<file path="src/rtl/mul_4_seq_pkg.sv">
// Shared constants, state encoding and working-register layout for the 4x4 sequential multiplier.
package mul_4_seq_pkg;

    localparam int unsigned W     = 4;
    localparam int unsigned NITER = 4;
    localparam int unsigned CNT_W = 2;
    localparam int unsigned P_W   = 2 * W;

    typedef enum logic [1:0] {
        ST_IDLE = 2'b00,
        ST_RUN  = 2'b01,
        ST_DONE = 2'b10
    } state_t;

    // Shift chain {C, A, Q}, most significant field first.
    typedef struct packed {
        logic         c;
        logic [W-1:0] a;
        logic [W-1:0] q;
    } acc_t;

endpackage

</file>
<file path="src/rtl/adder_4.sv">
// 4-bit ripple-carry adder with carry-in and carry-out.
module adder_4 (
    input  logic [3:0] a,
    input  logic [3:0] b,
    input  logic       cin,
    output logic [3:0] s,
    output logic       cf
);

    logic [4:0] carry;

    always_comb begin
        carry    = 5'b0;
        s        = 4'b0;
        carry[0] = cin;
        for (int i = 0; i < 4; i++) begin
            s[i]       = a[i] ^ b[i] ^ carry[i];
            carry[i+1] = (a[i] & b[i]) | (carry[i] & (a[i] ^ b[i]));
        end
        cf = carry[4];
    end

endmodule

</file>
<file path="src/rtl/mul_4_seq.sv">
// Unsigned 4x4 shift-and-add multiplier: one add/shift step per cycle, fixed 4-cycle run.
module mul_4_seq
    import mul_4_seq_pkg::*;
(
    input  logic           clk,
    input  logic           rst_n,
    input  logic           start,
    input  logic [W-1:0]   a,
    input  logic [W-1:0]   b,
    output logic           busy,
    output logic           done,
    output logic [P_W-1:0] p
);

    state_t           state_q, state_d;
    logic [W-1:0]     m_q, m_d;
    logic [W-1:0]     a_q, a_d;
    logic [W-1:0]     q_q, q_d;
    logic             c_q, c_d;
    logic [CNT_W-1:0] cnt_q, cnt_d;
    logic [P_W-1:0]   p_q, p_d;
    logic             busy_q, busy_d;
    logic             done_q, done_d;

    logic [W-1:0]     sum_s;
    logic             sum_cf;
    acc_t             step_pre;
    acc_t             step_post;

    adder_4 u_adder (
        .a   (a_q),
        .b   (m_q),
        .cin (1'b0),
        .s   (sum_s),
        .cf  (sum_cf)
    );

    // One add-then-shift step of the {C, A, Q} chain.
    always_comb begin
        step_pre   = '0;
        step_pre.q = q_q;
        if (q_q[0]) begin
            step_pre.c = sum_cf;
            step_pre.a = sum_s;
        end else begin
            step_pre.c = c_q;
            step_pre.a = a_q;
        end
        step_post = acc_t'({1'b0, step_pre[2*W:1]});
    end

    always_comb begin
        state_d = state_q;
        m_d     = m_q;
        a_d     = a_q;
        q_d     = q_q;
        c_d     = c_q;
        cnt_d   = cnt_q;
        p_d     = p_q;
        case (state_q)
            ST_IDLE: begin
                if (start) begin
                    state_d = ST_RUN;
                    m_d     = a;
                    q_d     = b;
                    a_d     = '0;
                    c_d     = 1'b0;
                    cnt_d   = '0;
                end
            end
            ST_RUN: begin
                c_d   = step_post.c;
                a_d   = step_post.a;
                q_d   = step_post.q;
                cnt_d = {cnt_q[1] ^ cnt_q[0], ~cnt_q[0]};
                if (cnt_q == CNT_W'(NITER - 1)) begin
                    state_d = ST_DONE;
                    p_d     = {step_post.a, step_post.q};
                end
            end
            ST_DONE: begin
                state_d = ST_IDLE;
            end
            default: begin
                state_d = ST_IDLE;
            end
        endcase
        busy_d = (state_d == ST_RUN);
        done_d = (state_d == ST_DONE);
    end

    always_ff @(posedge clk or negedge rst_n) begin
        if (!rst_n) begin
            state_q <= ST_IDLE;
            m_q     <= '0;
            a_q     <= '0;
            q_q     <= '0;
            c_q     <= 1'b0;
            cnt_q   <= '0;
            p_q     <= '0;
            busy_q  <= 1'b0;
            done_q  <= 1'b0;
        end else begin
            state_q <= state_d;
            m_q     <= m_d;
            a_q     <= a_d;
            q_q     <= q_d;
            c_q     <= c_d;
            cnt_q   <= cnt_d;
            p_q     <= p_d;
            busy_q  <= busy_d;
            done_q  <= done_d;
        end
    end

    assign busy = busy_q;
    assign done = done_q;
    assign p    = p_q;

endmodule

</file>
<file path="config.mk">
export PLATFORM = ihp-sg13g2
export DESIGN_NAME = mul_4_seq
export DESIGN_NICKNAME = d
export VERILOG_FILES = /design/src/rtl/mul_4_seq_pkg.sv /design/src/rtl/adder_4.sv /design/src/rtl/mul_4_seq.sv
export SDC_FILE = /design/constraint.sdc
export NUM_CORES = 1
export LEC_CHECK = 0
export ABC_AREA = 1
export BUFFER_PORTS_ARGS = -buffer_cell sg13g2_buf_2
export CAP_MARGIN = 20
export CORE_MARGIN = 25
export CORE_UTILIZATION = 45
export CTS_CLUSTER_DIAMETER = 100
export DETAILED_ROUTE_END_ITERATION = 8
export PLACE_DENSITY = 0.78
export SLEW_MARGIN = 5
export SYNTH_ARGS = -nofsm -noshare
export SYNTH_HDL_FRONTEND = slang
export SYNTH_SLANG_ARGS = --single-unit
</file>
<file path="constraint.sdc">
create_clock -name clk -period 2.2 [get_ports clk]
set_clock_uncertainty 0.05 [all_clocks]
set_input_delay 0.66 -clock clk [delete_from_list [all_inputs] [get_ports clk]]
set_output_delay 0.66 -clock clk [all_outputs]
set_load 0.02 [all_outputs]
</file>
==> metrics.txt, run 1 <==
# TYPE chip_impl_metric gauge
chip_impl_info{name="outcome",value="complete, no violations"} 1
chip_impl_metric{name="synthToLayoutAreaGrowth",unit="%"} 11.0
chip_impl_metric{name="die_w",unit="um"} 117
chip_impl_metric{name="drc_errors",unit=""} 0
chip_impl_metric{name="ctsResizeCount",unit=""} 0
chip_impl_metric{name="min_period_over_period",unit=""} 0.588
chip_impl_metric{name="synth.yosys.warnings",unit=""} 1
chip_impl_metric{name="fp-row-count",unit=""} 17
chip_impl_metric{name="synth.top_cell.area_share",unit=""} 0.574
chip_impl_metric{name="p_leak",unit="uW"} 0.136
chip_impl_metric{name="post_cts_hold_buffer_count",unit=""} 0
chip_impl_metric{name="initial_util",unit=""} 0.478
chip_impl_metric{name="syn-num-nets",unit=""} 131
chip_impl_metric{name="drt-initial-drc-count",unit=""} 32
chip_impl_info{name="worst_setup_path_start_kind",value="flop"} 1
chip_impl_info{name="rsz0062_at_grt",value="no"} 1
chip_impl_metric{name="via_per_inst",unit=""} 5.94
chip_impl_metric{name="metal3_wirelength",unit="um"} 1510
chip_impl_metric{name="cts.sinks",unit=""} 24
chip_impl_metric{name="final-hold-violation-count",unit=""} 0
chip_impl_metric{name="dp_hpwl",unit="um"} 2820
chip_impl_metric{name="combined_area_of_the_multi_input_logic_cells",unit="um^2"} 748
chip_impl_metric{name="worst-endpoint-arrival",unit="ns"} 1.31
chip_impl_metric{name="final_layout_size_suffix_gt1_frac",unit=""} 0.211
chip_impl_metric{name="reg2reg_slack",unit="ns"} 0.91
chip_impl_metric{name="grt_first_pass_wirelength",unit="um"} 5770
chip_impl_metric{name="cap_viol_max_count",unit=""} 0
chip_impl_metric{name="syn-instance-count",unit=""} 120
chip_impl_metric{name="numPortBuffers",unit=""} 20
chip_impl_metric{name="dieHeight",unit="um"} 117
chip_impl_metric{name="post-place-cells",unit=""} 142
chip_impl_metric{name="timing_worst_slew_pin_value",unit="ns"} 0.286
chip_impl_metric{name="design.final.nets",unit=""} 160
chip_impl_metric{name="register_area",unit="um^2"} 1180
chip_impl_metric{name="route.final.wire_length",unit="um"} 3530
chip_impl_info{name="master_cell_of_the_clock_root_buffer",value="buf_2"} 1
chip_impl_metric{name="cts_htree_levels",unit=""} 2
chip_impl_metric{name="synth_seq_area_share",unit=""} 0.574
chip_impl_info{name="timing.hold.worst.class",value="reg -> reg"} 1
chip_impl_metric{name="timing.max_slew.rel_slack",unit=""} 0.886
chip_impl_metric{name="synth.distinct_cells",unit=""} 21
chip_impl_metric{name="gr-total-overflow",unit=""} 0
chip_impl_metric{name="clock_path_buffers",unit=""} 2
chip_impl_info{name="synth.largest_area_cell",value="dfrbpq_1"} 1
chip_impl_metric{name="max_fanout_violation_count",unit=""} 0
chip_impl_metric{name="syn-cell-area",unit="um^2"} 2050
chip_impl_metric{name="post-cts-setup-buffers",unit=""} 0
chip_impl_metric{name="routability_congestion",unit=""} 0.496
chip_impl_metric{name="nFillCells",unit=""} 244
chip_impl_metric{name="grt_antenna_before_repair",unit=""} 0
chip_impl_metric{name="finalWorstPathRequiredPeriod",unit="ns"} 1.29
chip_impl_metric{name="grtUsageTotal",unit=""} 0.0384
chip_impl_metric{name="cp_max_fo",unit=""} 8
chip_impl_metric{name="insertion_delay",unit="ns"} 0.20
chip_impl_metric{name="clock_input_transition_at_the_sequential_cells_of_the_worst_setup_and_hold_paths",unit="ns"} 0.07
chip_impl_metric{name="route.vias.total",unit=""} 873
chip_impl_metric{name="max-vdd-ir-drop",unit="mV"} 7.73
chip_impl_metric{name="achievable-frequency",unit="MHz"} 774
chip_impl_metric{name="floorplan.io_pins",unit=""} 21
chip_impl_metric{name="setup-violations-final",unit=""} 0
chip_impl_metric{name="grt_start_max_net_pins",unit=""} 9
chip_impl_metric{name="cts-buffers-inserted",unit=""} 5
chip_impl_metric{name="n_antenna_cell",unit=""} 0
chip_impl_metric{name="avgSynthCellArea",unit="um^2"} 17.1
chip_impl_info{name="ys_top_cells_by_area",value="dfrbpq_1 57%, nand2_1 8.5%, mux2_1 3.5%"} 1
chip_impl_metric{name="metal2_length",unit="um"} 1950
chip_impl_info{name="cts_tree",value="built"} 1
chip_impl_metric{name="slew_viol_final",unit=""} 0
chip_impl_metric{name="final_cells",unit=""} 147
chip_impl_metric{name="pwr_density_cell",unit="nW/um^2"} 722
chip_impl_metric{name="die_area",unit="um^2"} 13800
chip_impl_metric{name="well_tap_count",unit=""} 0
chip_impl_info{name="crit_path_end_kind",value="flop"} 1
chip_impl_metric{name="totalNegativeSetupSlack",unit="ns"} 0
chip_impl_info{name="timing.setup.critical_path_class",value="reg -> reg"} 1
chip_impl_metric{name="drtAntennaViolNets",unit=""} 0
chip_impl_metric{name="number_of_global_route_vias_before_repair",unit=""} 899
chip_impl_metric{name="wl_per_cell",unit="um"} 24.0
chip_impl_metric{name="ys_ff_latch",unit=""} 24
chip_impl_metric{name="drt_first_pass_iters",unit=""} 4
chip_impl_metric{name="worst_ep_required_time",unit="ns"} 2.22
chip_impl_metric{name="metal4RoutedLength",unit="um"} 81
chip_impl_metric{name="core",unit="um^2"} 4290
## cells in the mapped netlist
cell type   n
nand2_1    24
inv_1      12
xnor2_1     1
mux2_1      4
nor2_1      8
a22oi_1     1
nor2_2      1
dfrbpq_1   24
nand2_2     1
a221oi_1    3
a21oi_1     7
buf_8       1
nand2b_1    4
o21ai_1     8
a21oi_2     1
xor2_1      4
buf_1       3
nor3_1      3
inv_2       2
nor3_2      1
nand3_1     7
## stage by stage
stage / total power, uW / hold WS [ns] / area, um^2 / utilization / setup slack (ns)
global route: 1760 / 0.274 / 2270 / 0.530 / 0.781
global placement: 1510 / 0.228 / 2230 / 0.520 / 0.805
detailed placement: 1530 / 0.235 / 2230 / 0.520 / 0.778
floorplan: 1360 / 0.228 / 2050 / - / 1.01
finish: 1640 / 0.249 / 2270 / 0.530 / 0.907
CTS: 1650 / 0.254 / 2270 / 0.530 / 0.923
## routing by layer
| layer | part of all wire | GRT usage | vias to the layer above |
|---|---|---|---|
| Metal1 | - | - | 464 |
| Metal2 | 0.55 | 0.104 | 392 |
| Metal3 | 0.43 | 0.0555 | 17 |
| Metal4 | 0.023 | 0 | 0 |
| Metal5 | 0 | 0 | - |
## cell type report
| type | count | share of cell area |
|---|---|---|
| multi-input cells | 78 | 0.329 |
| inverters | 14 | 0.0351 |
| clock buffers | 5 | 0.0200 |
| flip-flops and latches | 24 | 0.517 |
| repair buffers | 26 | 0.0990 |
## placed cells by master, fill, tap and decap left out
cell type | synthesis | final
buf_2 | 0 | 25
nand2_1 | 24 | 24
dfrbpq_1 | 24 | 24
inv_1 | 12 | 12
o21ai_1 | 8 | 8
nor2_1 | 8 | 8
nand3_1 | 7 | 7
a21oi_1 | 7 | 7
buf_1 | 3 | 6
xor2_1 | 4 | 4
nand2b_1 | 4 | 4
mux2_1 | 4 | 4
nor3_1 | 3 | 3
a221oi_1 | 3 | 3
inv_2 | 2 | 2
nor3_2 | 1 | 1
nand2_2 | 1 | 1
xnor2_1 | 1 | 1
a21oi_2 | 1 | 1
a22oi_1 | 1 | 1
nor2_2 | 1 | 1
## logic make-up after synthesis
logic type                share of synthesized area
and+or+nand+nor                               0.194
buffers and inverters                        0.0611
muxes                                        0.0354
xor gates and xnor gates                     0.0354
AOI/OAI and AO/OA                             0.100
DFF                                           0.574
## path summary, 6_finish.rpt
path | from | endpoint | cells past startpoint
worst max register to register | busy | p[4] | 7
worst max-delay path | busy | p[4] | 7
min in group asynchronous | rst_n | q_q[0] | 1
max in group asynchronous | rst_n | p[3] | 2
worst min register to register | p[6] | p[6] | 2
worst min-delay path | p[6] | p[6] | 2
## state kept, by name (all words and copies together), names as in the netlist
| signal | count |
|---|---|
| p | 8 |
| a_q | 4 |
| m_q | 4 |
| q_q | 4 |
| cnt_q | 2 |
| busy | 1 |
| done | 1 |
## worst max-delay path, stage by stage (launching register included)
cell	delay, ns
dfrbpq_1	0.23
inv_2	0.05
nor2_2	0.12
inv_2	0.07
nor3_2	0.24
buf_1	0.21
inv_1	0.10
o21ai_1	0.10
## power breakdown
group | total, uW | internal [uW] | switching [uW]
combinational | 562 | 231 | 331
clock | 130 | 45.5 | 84.1
sequential | 950 | 864 | 86.4
Note: power is estimated with default switching activity, not from simulation.
==> run 2: changes to the inputs <==
Clock period 2.2 ns to 1.3 ns, I/O delays scaled along.
==> metrics.txt, run 2 (same netlist as run 1, synthesis figures left out) <==
# TYPE chip_impl_metric gauge
chip_impl_info{name="outcome",value="complete, no violations"} 1
chip_impl_metric{name="cts.sinks",unit=""} 24
chip_impl_metric{name="design.final.nets",unit=""} 163
chip_impl_metric{name="dp_slack",unit="ns"} 0.158
chip_impl_metric{name="drt-initial-drc-count",unit=""} 108
chip_impl_metric{name="achievable-frequency",unit="MHz"} 935
chip_impl_metric{name="globalRoutemetal3Util",unit=""} 0.0560
chip_impl_metric{name="post-place-cells",unit=""} 145
chip_impl_metric{name="gr-total-overflow",unit=""} 0
chip_impl_metric{name="nFillCells",unit=""} 247
chip_impl_metric{name="routability_congestion",unit=""} 0.493
chip_impl_metric{name="number_of_global_route_vias_before_repair",unit=""} 891
chip_impl_info{name="crit_path_end_kind",value="flop"} 1
chip_impl_metric{name="synthToLayoutAreaGrowth",unit="%"} 12.0
chip_impl_metric{name="worst-endpoint-arrival",unit="ns"} 1.10
chip_impl_metric{name="drt_first_pass_iters",unit=""} 4
chip_impl_info{name="most-common-layout-cells",value="25 x buf_2, 24 x nand2_1, 24 x dfrbpq_1"} 1
chip_impl_metric{name="route.vias.total",unit=""} 881
chip_impl_metric{name="grtUsageTotal",unit=""} 0.0380
chip_impl_metric{name="clock_path_buffers",unit=""} 2
chip_impl_metric{name="cap_viol_max_count",unit=""} 0
chip_impl_metric{name="power.combinational.fraction",unit=""} 0.341
chip_impl_metric{name="max_fanout_violation_count",unit=""} 0
chip_impl_metric{name="power_frac_seq",unit=""} 0.580
chip_impl_metric{name="post-cts-setup-buffers",unit=""} 0
chip_impl_metric{name="timing_worst_slew_pin_value",unit="ns"} 0.308
chip_impl_metric{name="via_per_inst",unit=""} 5.87
chip_impl_metric{name="final_cells",unit=""} 150
chip_impl_metric{name="post_cts_hold_buffer_count",unit=""} 0
chip_impl_metric{name="grt_util_metal2",unit=""} 0.101
chip_impl_metric{name="cts-buffers-inserted",unit=""} 5
chip_impl_metric{name="pwr_density_cell",unit="nW/um^2"} 1210
chip_impl_info{name="worst_setup_path_start_kind",value="flop"} 1
chip_impl_metric{name="dp_hpwl",unit="um"} 2750
chip_impl_metric{name="wl_per_cell",unit="um"} 23.1
chip_impl_info{name="timing.setup.critical_path_class",value="reg -> reg"} 1
chip_impl_metric{name="numPortBuffers",unit=""} 20
chip_impl_metric{name="p_leak",unit="uW"} 0.134
chip_impl_metric{name="grt_start_max_net_pins",unit=""} 9
chip_impl_metric{name="worst_ep_required_time",unit="ns"} 1.33
chip_impl_metric{name="initial_util",unit=""} 0.478
chip_impl_metric{name="route.final.wire_length",unit="um"} 3470
chip_impl_metric{name="ctsResizeCount",unit=""} 0
chip_impl_metric{name="n_antenna_cell",unit=""} 0
chip_impl_metric{name="die_w",unit="um"} 117
chip_impl_info{name="timing.hold.worst.class",value="reg -> reg"} 1
chip_impl_metric{name="timing.max_slew.rel_slack",unit=""} 0.877
chip_impl_info{name="grt-busiest-layer",value="Metal2"} 1
chip_impl_metric{name="insertion_delay",unit="ns"} 0.20
chip_impl_metric{name="drc_errors",unit=""} 0
chip_impl_metric{name="clock_input_transition_at_the_sequential_cells_of_the_worst_setup_and_hold_paths",unit="ns"} 0.06
chip_impl_metric{name="max_ffs_per_register",unit=""} 8
chip_impl_metric{name="core",unit="um^2"} 4290
chip_impl_metric{name="drtAntennaViolNets",unit=""} 0
chip_impl_metric{name="power_switching_share",unit=""} 0.300
chip_impl_metric{name="totalNegativeSetupSlack",unit="ns"} 0
chip_impl_info{name="layout_commonest_cell",value="buf_2"} 1
chip_impl_metric{name="dieHeight",unit="um"} 117
chip_impl_info{name="cts_tree",value="built"} 1
chip_impl_metric{name="final_layout_size_suffix_gt1_frac",unit=""} 0.207
chip_impl_metric{name="fp-row-count",unit=""} 17
chip_impl_info{name="master_cell_of_the_clock_root_buffer",value="buf_2"} 1
chip_impl_metric{name="slew_viol_final",unit=""} 0
chip_impl_info{name="rsz0062_at_grt",value="no"} 1
chip_impl_metric{name="clockPowerShare",unit=""} 0.079
chip_impl_metric{name="setup_ws",unit="ns"} 0.231
chip_impl_metric{name="gr-usage-metal4",unit=""} 0
chip_impl_metric{name="switchingPower",unit="uW"} 832
chip_impl_metric{name="floorplan.io_pins",unit=""} 21
chip_impl_metric{name="min_period_over_period",unit=""} 0.822
chip_impl_metric{name="cp_max_fo",unit=""} 7
chip_impl_metric{name="final-hold-violation-count",unit=""} 0
chip_impl_metric{name="well_tap_count",unit=""} 0
chip_impl_metric{name="grt_first_pass_wirelength",unit="um"} 5640
chip_impl_metric{name="finalWorstPathRequiredPeriod",unit="ns"} 1.07
chip_impl_metric{name="fin_util",unit=""} 0.535
chip_impl_metric{name="setup-violations-final",unit=""} 0
chip_impl_metric{name="max-vdd-ir-drop",unit="mV"} 5.93
chip_impl_metric{name="cts_htree_levels",unit=""} 2
chip_impl_metric{name="grt_antenna_before_repair",unit=""} 0
chip_impl_metric{name="p_int",unit="uW"} 1940
chip_impl_metric{name="die_area",unit="um^2"} 13800
## run 2: layer usage
layer | up-vias | routed length, um
Metal5 | - | 0
Metal4 | 0 | 81
Metal3 | 14 | 1460
Metal2 | 397 | 1920
Metal1 | 470 | -
## run 2: worst paths after layout
kind | startpoint | cells after the start | slack (ns) | endpoint
max | busy | 7 | 0.23 | p[1]
min | p[6] | 2 | 0.26 | p[6]
max reg2reg | busy | 7 | 0.23 | p[1]
min reg2reg | p[6] | 2 | 0.26 | p[6]
max in group asynchronous | rst_n | 2 | 0.52 | a_q[3]
min in group asynchronous | rst_n | 1 | 0.37 | m_q[1]
## run 2: stage by stage
stage	area (um^2)	hold slack [ns]	power [uW]
finish	2300	0.257	2770
CTS	2300	0.262	2800
global route	2300	0.283	2980
floorplan	2050	0.228	2310
global placement	2250	0.229	2560
detailed placement	2250	0.241	2580
## run 2: cell type report
cell class | instances | area (um^2) | share of cell area
Sequential cell | 24 | 1180 | 0.512
Multi-Input combinational cell | 78 | 748 | 0.326
Timing Repair Buffer | 29 | 247 | 0.108
Inverter | 14 | 79.8 | 0.0348
Clock buffer | 5 | 45.4 | 0.0198
## run 2: power by group through the flow
| stage | registers (uW) | logic, uW | clock network (uW) |
|---|---|---|---|
| 6_report | 1610 | 944 | 220 |
| 3_5_place_dp | 1630 | 953 | 0 |
| 2_1_floorplan | 1660 | 643 | 0 |
| 3_3_place_gp | 1620 | 939 | 0 |
| 4_1_cts | 1610 | 960 | 232 |
| 5_1_grt | 1640 | 1080 | 263 |
## run 2: worst max-delay path: stages (launching register included)
cell and delay (ns):
dfrbpq_1 0.22, inv_2 0.04, nor2_2 0.12, inv_2 0.06, nor3_2 0.17, buf_1 0.17
nor2_1 0.06, a21oi_1 0.06
==> run 3: changes to the inputs <==
Settings changed: ABC_AREA 1 to 0, PLACE_DENSITY 0.78 to 0.8.
Clock period 1.3 ns to 0.9 ns, I/O delays scaled along.
==> metrics.txt, run 3 <==
# TYPE chip_impl_metric gauge
chip_impl_info{name="outcome",value="complete, but fails checks"} 1
chip_impl_info{name="failed_checks",value="negative setup slack"} 1
chip_impl_info{name="rsz0062_at_grt",value="yes"} 1
chip_impl_metric{name="dieHeight",unit="um"} 121
chip_impl_metric{name="fp-row-count",unit=""} 18
chip_impl_metric{name="die_w",unit="um"} 121
chip_impl_metric{name="final_layout_size_suffix_gt1_frac",unit=""} 0.284
chip_impl_metric{name="metal2_length",unit="um"} 2800
chip_impl_info{name="setup.worst_path.end",value="p[6]"} 1
chip_impl_info{name="crit_path_end_kind",value="flop"} 1
chip_impl_metric{name="pwr_density_cell",unit="nW/um^2"} 1540
chip_impl_metric{name="synthToLayoutAreaGrowth",unit="%"} 30.6
chip_impl_metric{name="cap_viol_max_count",unit=""} 0
chip_impl_info{name="cts_tree",value="built"} 1
chip_impl_metric{name="avgSynthCellArea",unit="um^2"} 16.8
chip_impl_metric{name="grt_util_metal2",unit=""} 0.144
chip_impl_metric{name="clock_path_buffers",unit=""} 2
chip_impl_metric{name="route.final.wire_length",unit="um"} 4940
chip_impl_metric{name="setup-violations-final",unit=""} 9
chip_impl_metric{name="globalRoutemetal3Util",unit=""} 0.0616
chip_impl_info{name="synth.most_common_cell",value="nand2_1"} 1
chip_impl_metric{name="detailed_place.area",unit="um^2"} 2710
chip_impl_metric{name="drtAntennaViolNets",unit=""} 0
chip_impl_metric{name="synth.top_cell.area_share",unit=""} 0.511
chip_impl_metric{name="synth_seq_area_share",unit=""} 0.511
chip_impl_metric{name="max_ffs_per_register",unit=""} 8
chip_impl_metric{name="well_tap_count",unit=""} 0
chip_impl_metric{name="max_fanout_violation_count",unit=""} 0
chip_impl_metric{name="grt_first_pass_wirelength",unit="um"} 7810
chip_impl_metric{name="ys_ff_latch",unit=""} 24
chip_impl_info{name="worst_setup_path_start_kind",value="flop"} 1
chip_impl_metric{name="timing.max_slew.rel_slack",unit=""} 0.925
chip_impl_metric{name="slew_viol_final",unit=""} 0
chip_impl_metric{name="worst-endpoint-arrival",unit="ns"} 1.09
chip_impl_metric{name="dp_hpwl",unit="um"} 3610
chip_impl_metric{name="cts.sinks",unit=""} 24
chip_impl_info{name="top_ff_cell_synth",value="dfrbpq_1"} 1
chip_impl_metric{name="achievable-frequency",unit="MHz"} 940
chip_impl_metric{name="reg2reg_slack",unit="ns"} -0.16
chip_impl_metric{name="route.vias.total",unit=""} 1291
chip_impl_metric{name="drt_first_pass_iters",unit=""} 4
chip_impl_metric{name="finalWorstPathRequiredPeriod",unit="ns"} 1.06
chip_impl_metric{name="drc_errors",unit=""} 0
chip_impl_metric{name="cp_max_fo",unit=""} 6
chip_impl_info{name="rr_endpoint",value="p[6]"} 1
chip_impl_metric{name="drt-initial-drc-count",unit=""} 108
chip_impl_metric{name="timing_worst_slew_pin_value",unit="ns"} 0.188
chip_impl_metric{name="numPortBuffers",unit=""} 20
chip_impl_info{name="timing.hold.worst.class",value="in -> reg"} 1
chip_impl_metric{name="synth.distinct_cells",unit=""} 26
chip_impl_metric{name="cts_htree_levels",unit=""} 2
chip_impl_metric{name="clock_input_transition_at_the_sequential_cells_of_the_worst_setup_and_hold_paths",unit="ns"} 0.05
chip_impl_metric{name="insertion_delay",unit="ns"} 0.20
chip_impl_metric{name="totalNegativeSetupSlack",unit="ns"} -1.02
chip_impl_info{name="most-common-layout-cells",value="39 x buf_1, 28 x buf_2, 23 x nand2_1"} 1
chip_impl_metric{name="p_leak",unit="uW"} 0.136
chip_impl_metric{name="post_cts_hold_buffer_count",unit=""} 0
chip_impl_metric{name="max-vdd-ir-drop",unit="mV"} 16.1
chip_impl_metric{name="reg2regPathDepth",unit=""} 6
chip_impl_metric{name="grt_antenna_before_repair",unit=""} 0
chip_impl_metric{name="grt_start_max_net_pins",unit=""} 9
chip_impl_metric{name="setup_ws",unit="ns"} -0.164
chip_impl_info{name="grt-busiest-layer",value="Metal2"} 1
chip_impl_metric{name="core",unit="um^2"} 4800
chip_impl_metric{name="initial_util",unit=""} 0.479
chip_impl_info{name="ys_top_cells_by_area",value="dfrbpq_1 51%, nand2_1 8.2%, o21ai_1 5.1%"} 1
chip_impl_metric{name="number_of_global_route_vias_before_repair",unit=""} 1238
chip_impl_metric{name="die_area",unit="um^2"} 14800
chip_impl_info{name="synth_top_cells_by_count",value="26 x nand2_1, 24 x dfrbpq_1, 13 x o21ai_1"} 1
chip_impl_info{name="master_cell_of_the_clock_root_buffer",value="buf_4"} 1
chip_impl_metric{name="via_per_inst",unit=""} 6.21
chip_impl_metric{name="synth.yosys.warnings",unit=""} 1
chip_impl_metric{name="cts-buffers-inserted",unit=""} 5
chip_impl_metric{name="min_period_over_period",unit=""} 1.18
chip_impl_metric{name="design.final.nets",unit=""} 219
chip_impl_info{name="layout_commonest_cell",value="buf_1"} 1
chip_impl_metric{name="n_antenna_cell",unit=""} 0
chip_impl_metric{name="layout.cell_area.non_filler",unit="um^2"} 3000
chip_impl_metric{name="final-hold-violation-count",unit=""} 0
chip_impl_metric{name="gr-total-overflow",unit=""} 0
chip_impl_metric{name="grtUsageTotal",unit=""} 0.0494
chip_impl_metric{name="gr-usage-metal4",unit=""} 0.00262
chip_impl_info{name="timing.setup.critical_path_class",value="reg -> reg"} 1
chip_impl_metric{name="syn-cell-area",unit="um^2"} 2300
chip_impl_metric{name="worst_ep_required_time",unit="ns"} 0.92
chip_impl_info{name="rr_startpoint",value="m_q[0]"} 1
chip_impl_metric{name="routability_congestion",unit=""} 0.502
chip_impl_metric{name="metal4RoutedLength",unit="um"} 308
chip_impl_metric{name="wl_per_cell",unit="um"} 23.8
chip_impl_metric{name="floorplan.io_pins",unit=""} 21
chip_impl_info{name="crit_path_start",value="m_q[0]"} 1
chip_impl_metric{name="syn-instance-count",unit=""} 137
chip_impl_metric{name="syn-num-nets",unit=""} 148
chip_impl_metric{name="metal3_wirelength",unit="um"} 1830
chip_impl_info{name="synth.largest_area_cell",value="dfrbpq_1"} 1
-- run 3: cell types whose count changed in the layout (fill, tap and decap cells not counted), sizes merged, moves of 4 or more --
cell | previous run | this run
o21ai | 8 | 13
a21o | 0 | 4
nand4 | 0 | 8
inv | 14 | 5
buf | 34 | 78
-- run 3: kinds of logic (layout without fill, tap and decap cells) --
kind of cell,Yosys count,in the layout,synth area share
AND/OR/NAND/NOR,63,63,0.233
AO/OA/AOI/OAI,28,28,0.125
flip-flops,24,24,0.511
buffers and inverters,12,83,0.0576
multiplexers,6,6,0.0481
XOR/XNOR,4,4,0.0253
-- run 3: worst min-delay path by stage --
| stage | cells after the start | startpoint | slack (ns) | end |
|---|---|---|---|---|
| after detailed placement | 2 | p[4] | 0.23 | p[4] |
| after CTS | 3 | a[3] | 0.20 | m_q[3] |
| final | 3 | a[3] | 0.20 | m_q[3] |
| after global routing | 3 | a[3] | 0.20 | m_q[3] |
| after floorplan | 1 | cnt_q[1] | 0.22 | cnt_q[1] |
| after global placement | 2 | p[4] | 0.22 | p[4] |
-- run 3: stage by stage --
| step | utilization | power, uW | hold WS [ns] | cells | setup WS, ns |
|---|---|---|---|---|---|
| after floorplan | - | 3270 | 0.220 | 137 | -0.0690 |
| after global placement | 0.565 | 3770 | 0.223 | 191 | -0.129 |
| after detailed placement | 0.565 | 3840 | 0.228 | 191 | -0.180 |
| after CTS | 0.619 | 4530 | 0.202 | 208 | -0.136 |
| after global routing | 0.625 | 4900 | 0.198 | 208 | -0.238 |
| final | 0.625 | 4630 | 0.202 | 208 | -0.164 |
-- run 3: critical path: stages, from the launching register on --
cell      delay, ns
dfrbpq_2       0.22
buf_2          0.09
a21oi_2        0.09
buf_2          0.10
a221oi_1       0.18
nand4_1        0.15
nand3_1        0.07
-- run 3: where the power goes --
group | switching, uW | internal, uW | total, uW
logic | 951 | 908 | 1860
registers | 240 | 2060 | 2300
clock network | 239 | 230 | 469
total | 1430 | 3200 | 4630
-- run 3: metal layers --
metal   share of wire  up-vias
Metal3           0.37       62
Metal5              0        -
Metal4          0.062        0
Metal1              -      637
Metal2           0.57      592
-- run 3: area by class of cell --
| cell class | count | area, um^2 |
|---|---|---|
| fill | 224 | 1800 |
| inverter | 5 | 27.2 |
| sequential | 24 | 1190 |
| timing repair buffer | 71 | 664 |
| clock buffer | 7 | 87.1 |
| multi-input combinational | 101 | 1040 |
-- run 3: timing repair --
item | 4_1_cts | 5_1_grt
setup endpoints to repair | 12 | 17
resized for setup | 17 | 8
hold endpoints to repair | 0 | 0
pin swaps | 18 | 5
setup buffers | 12 | 0
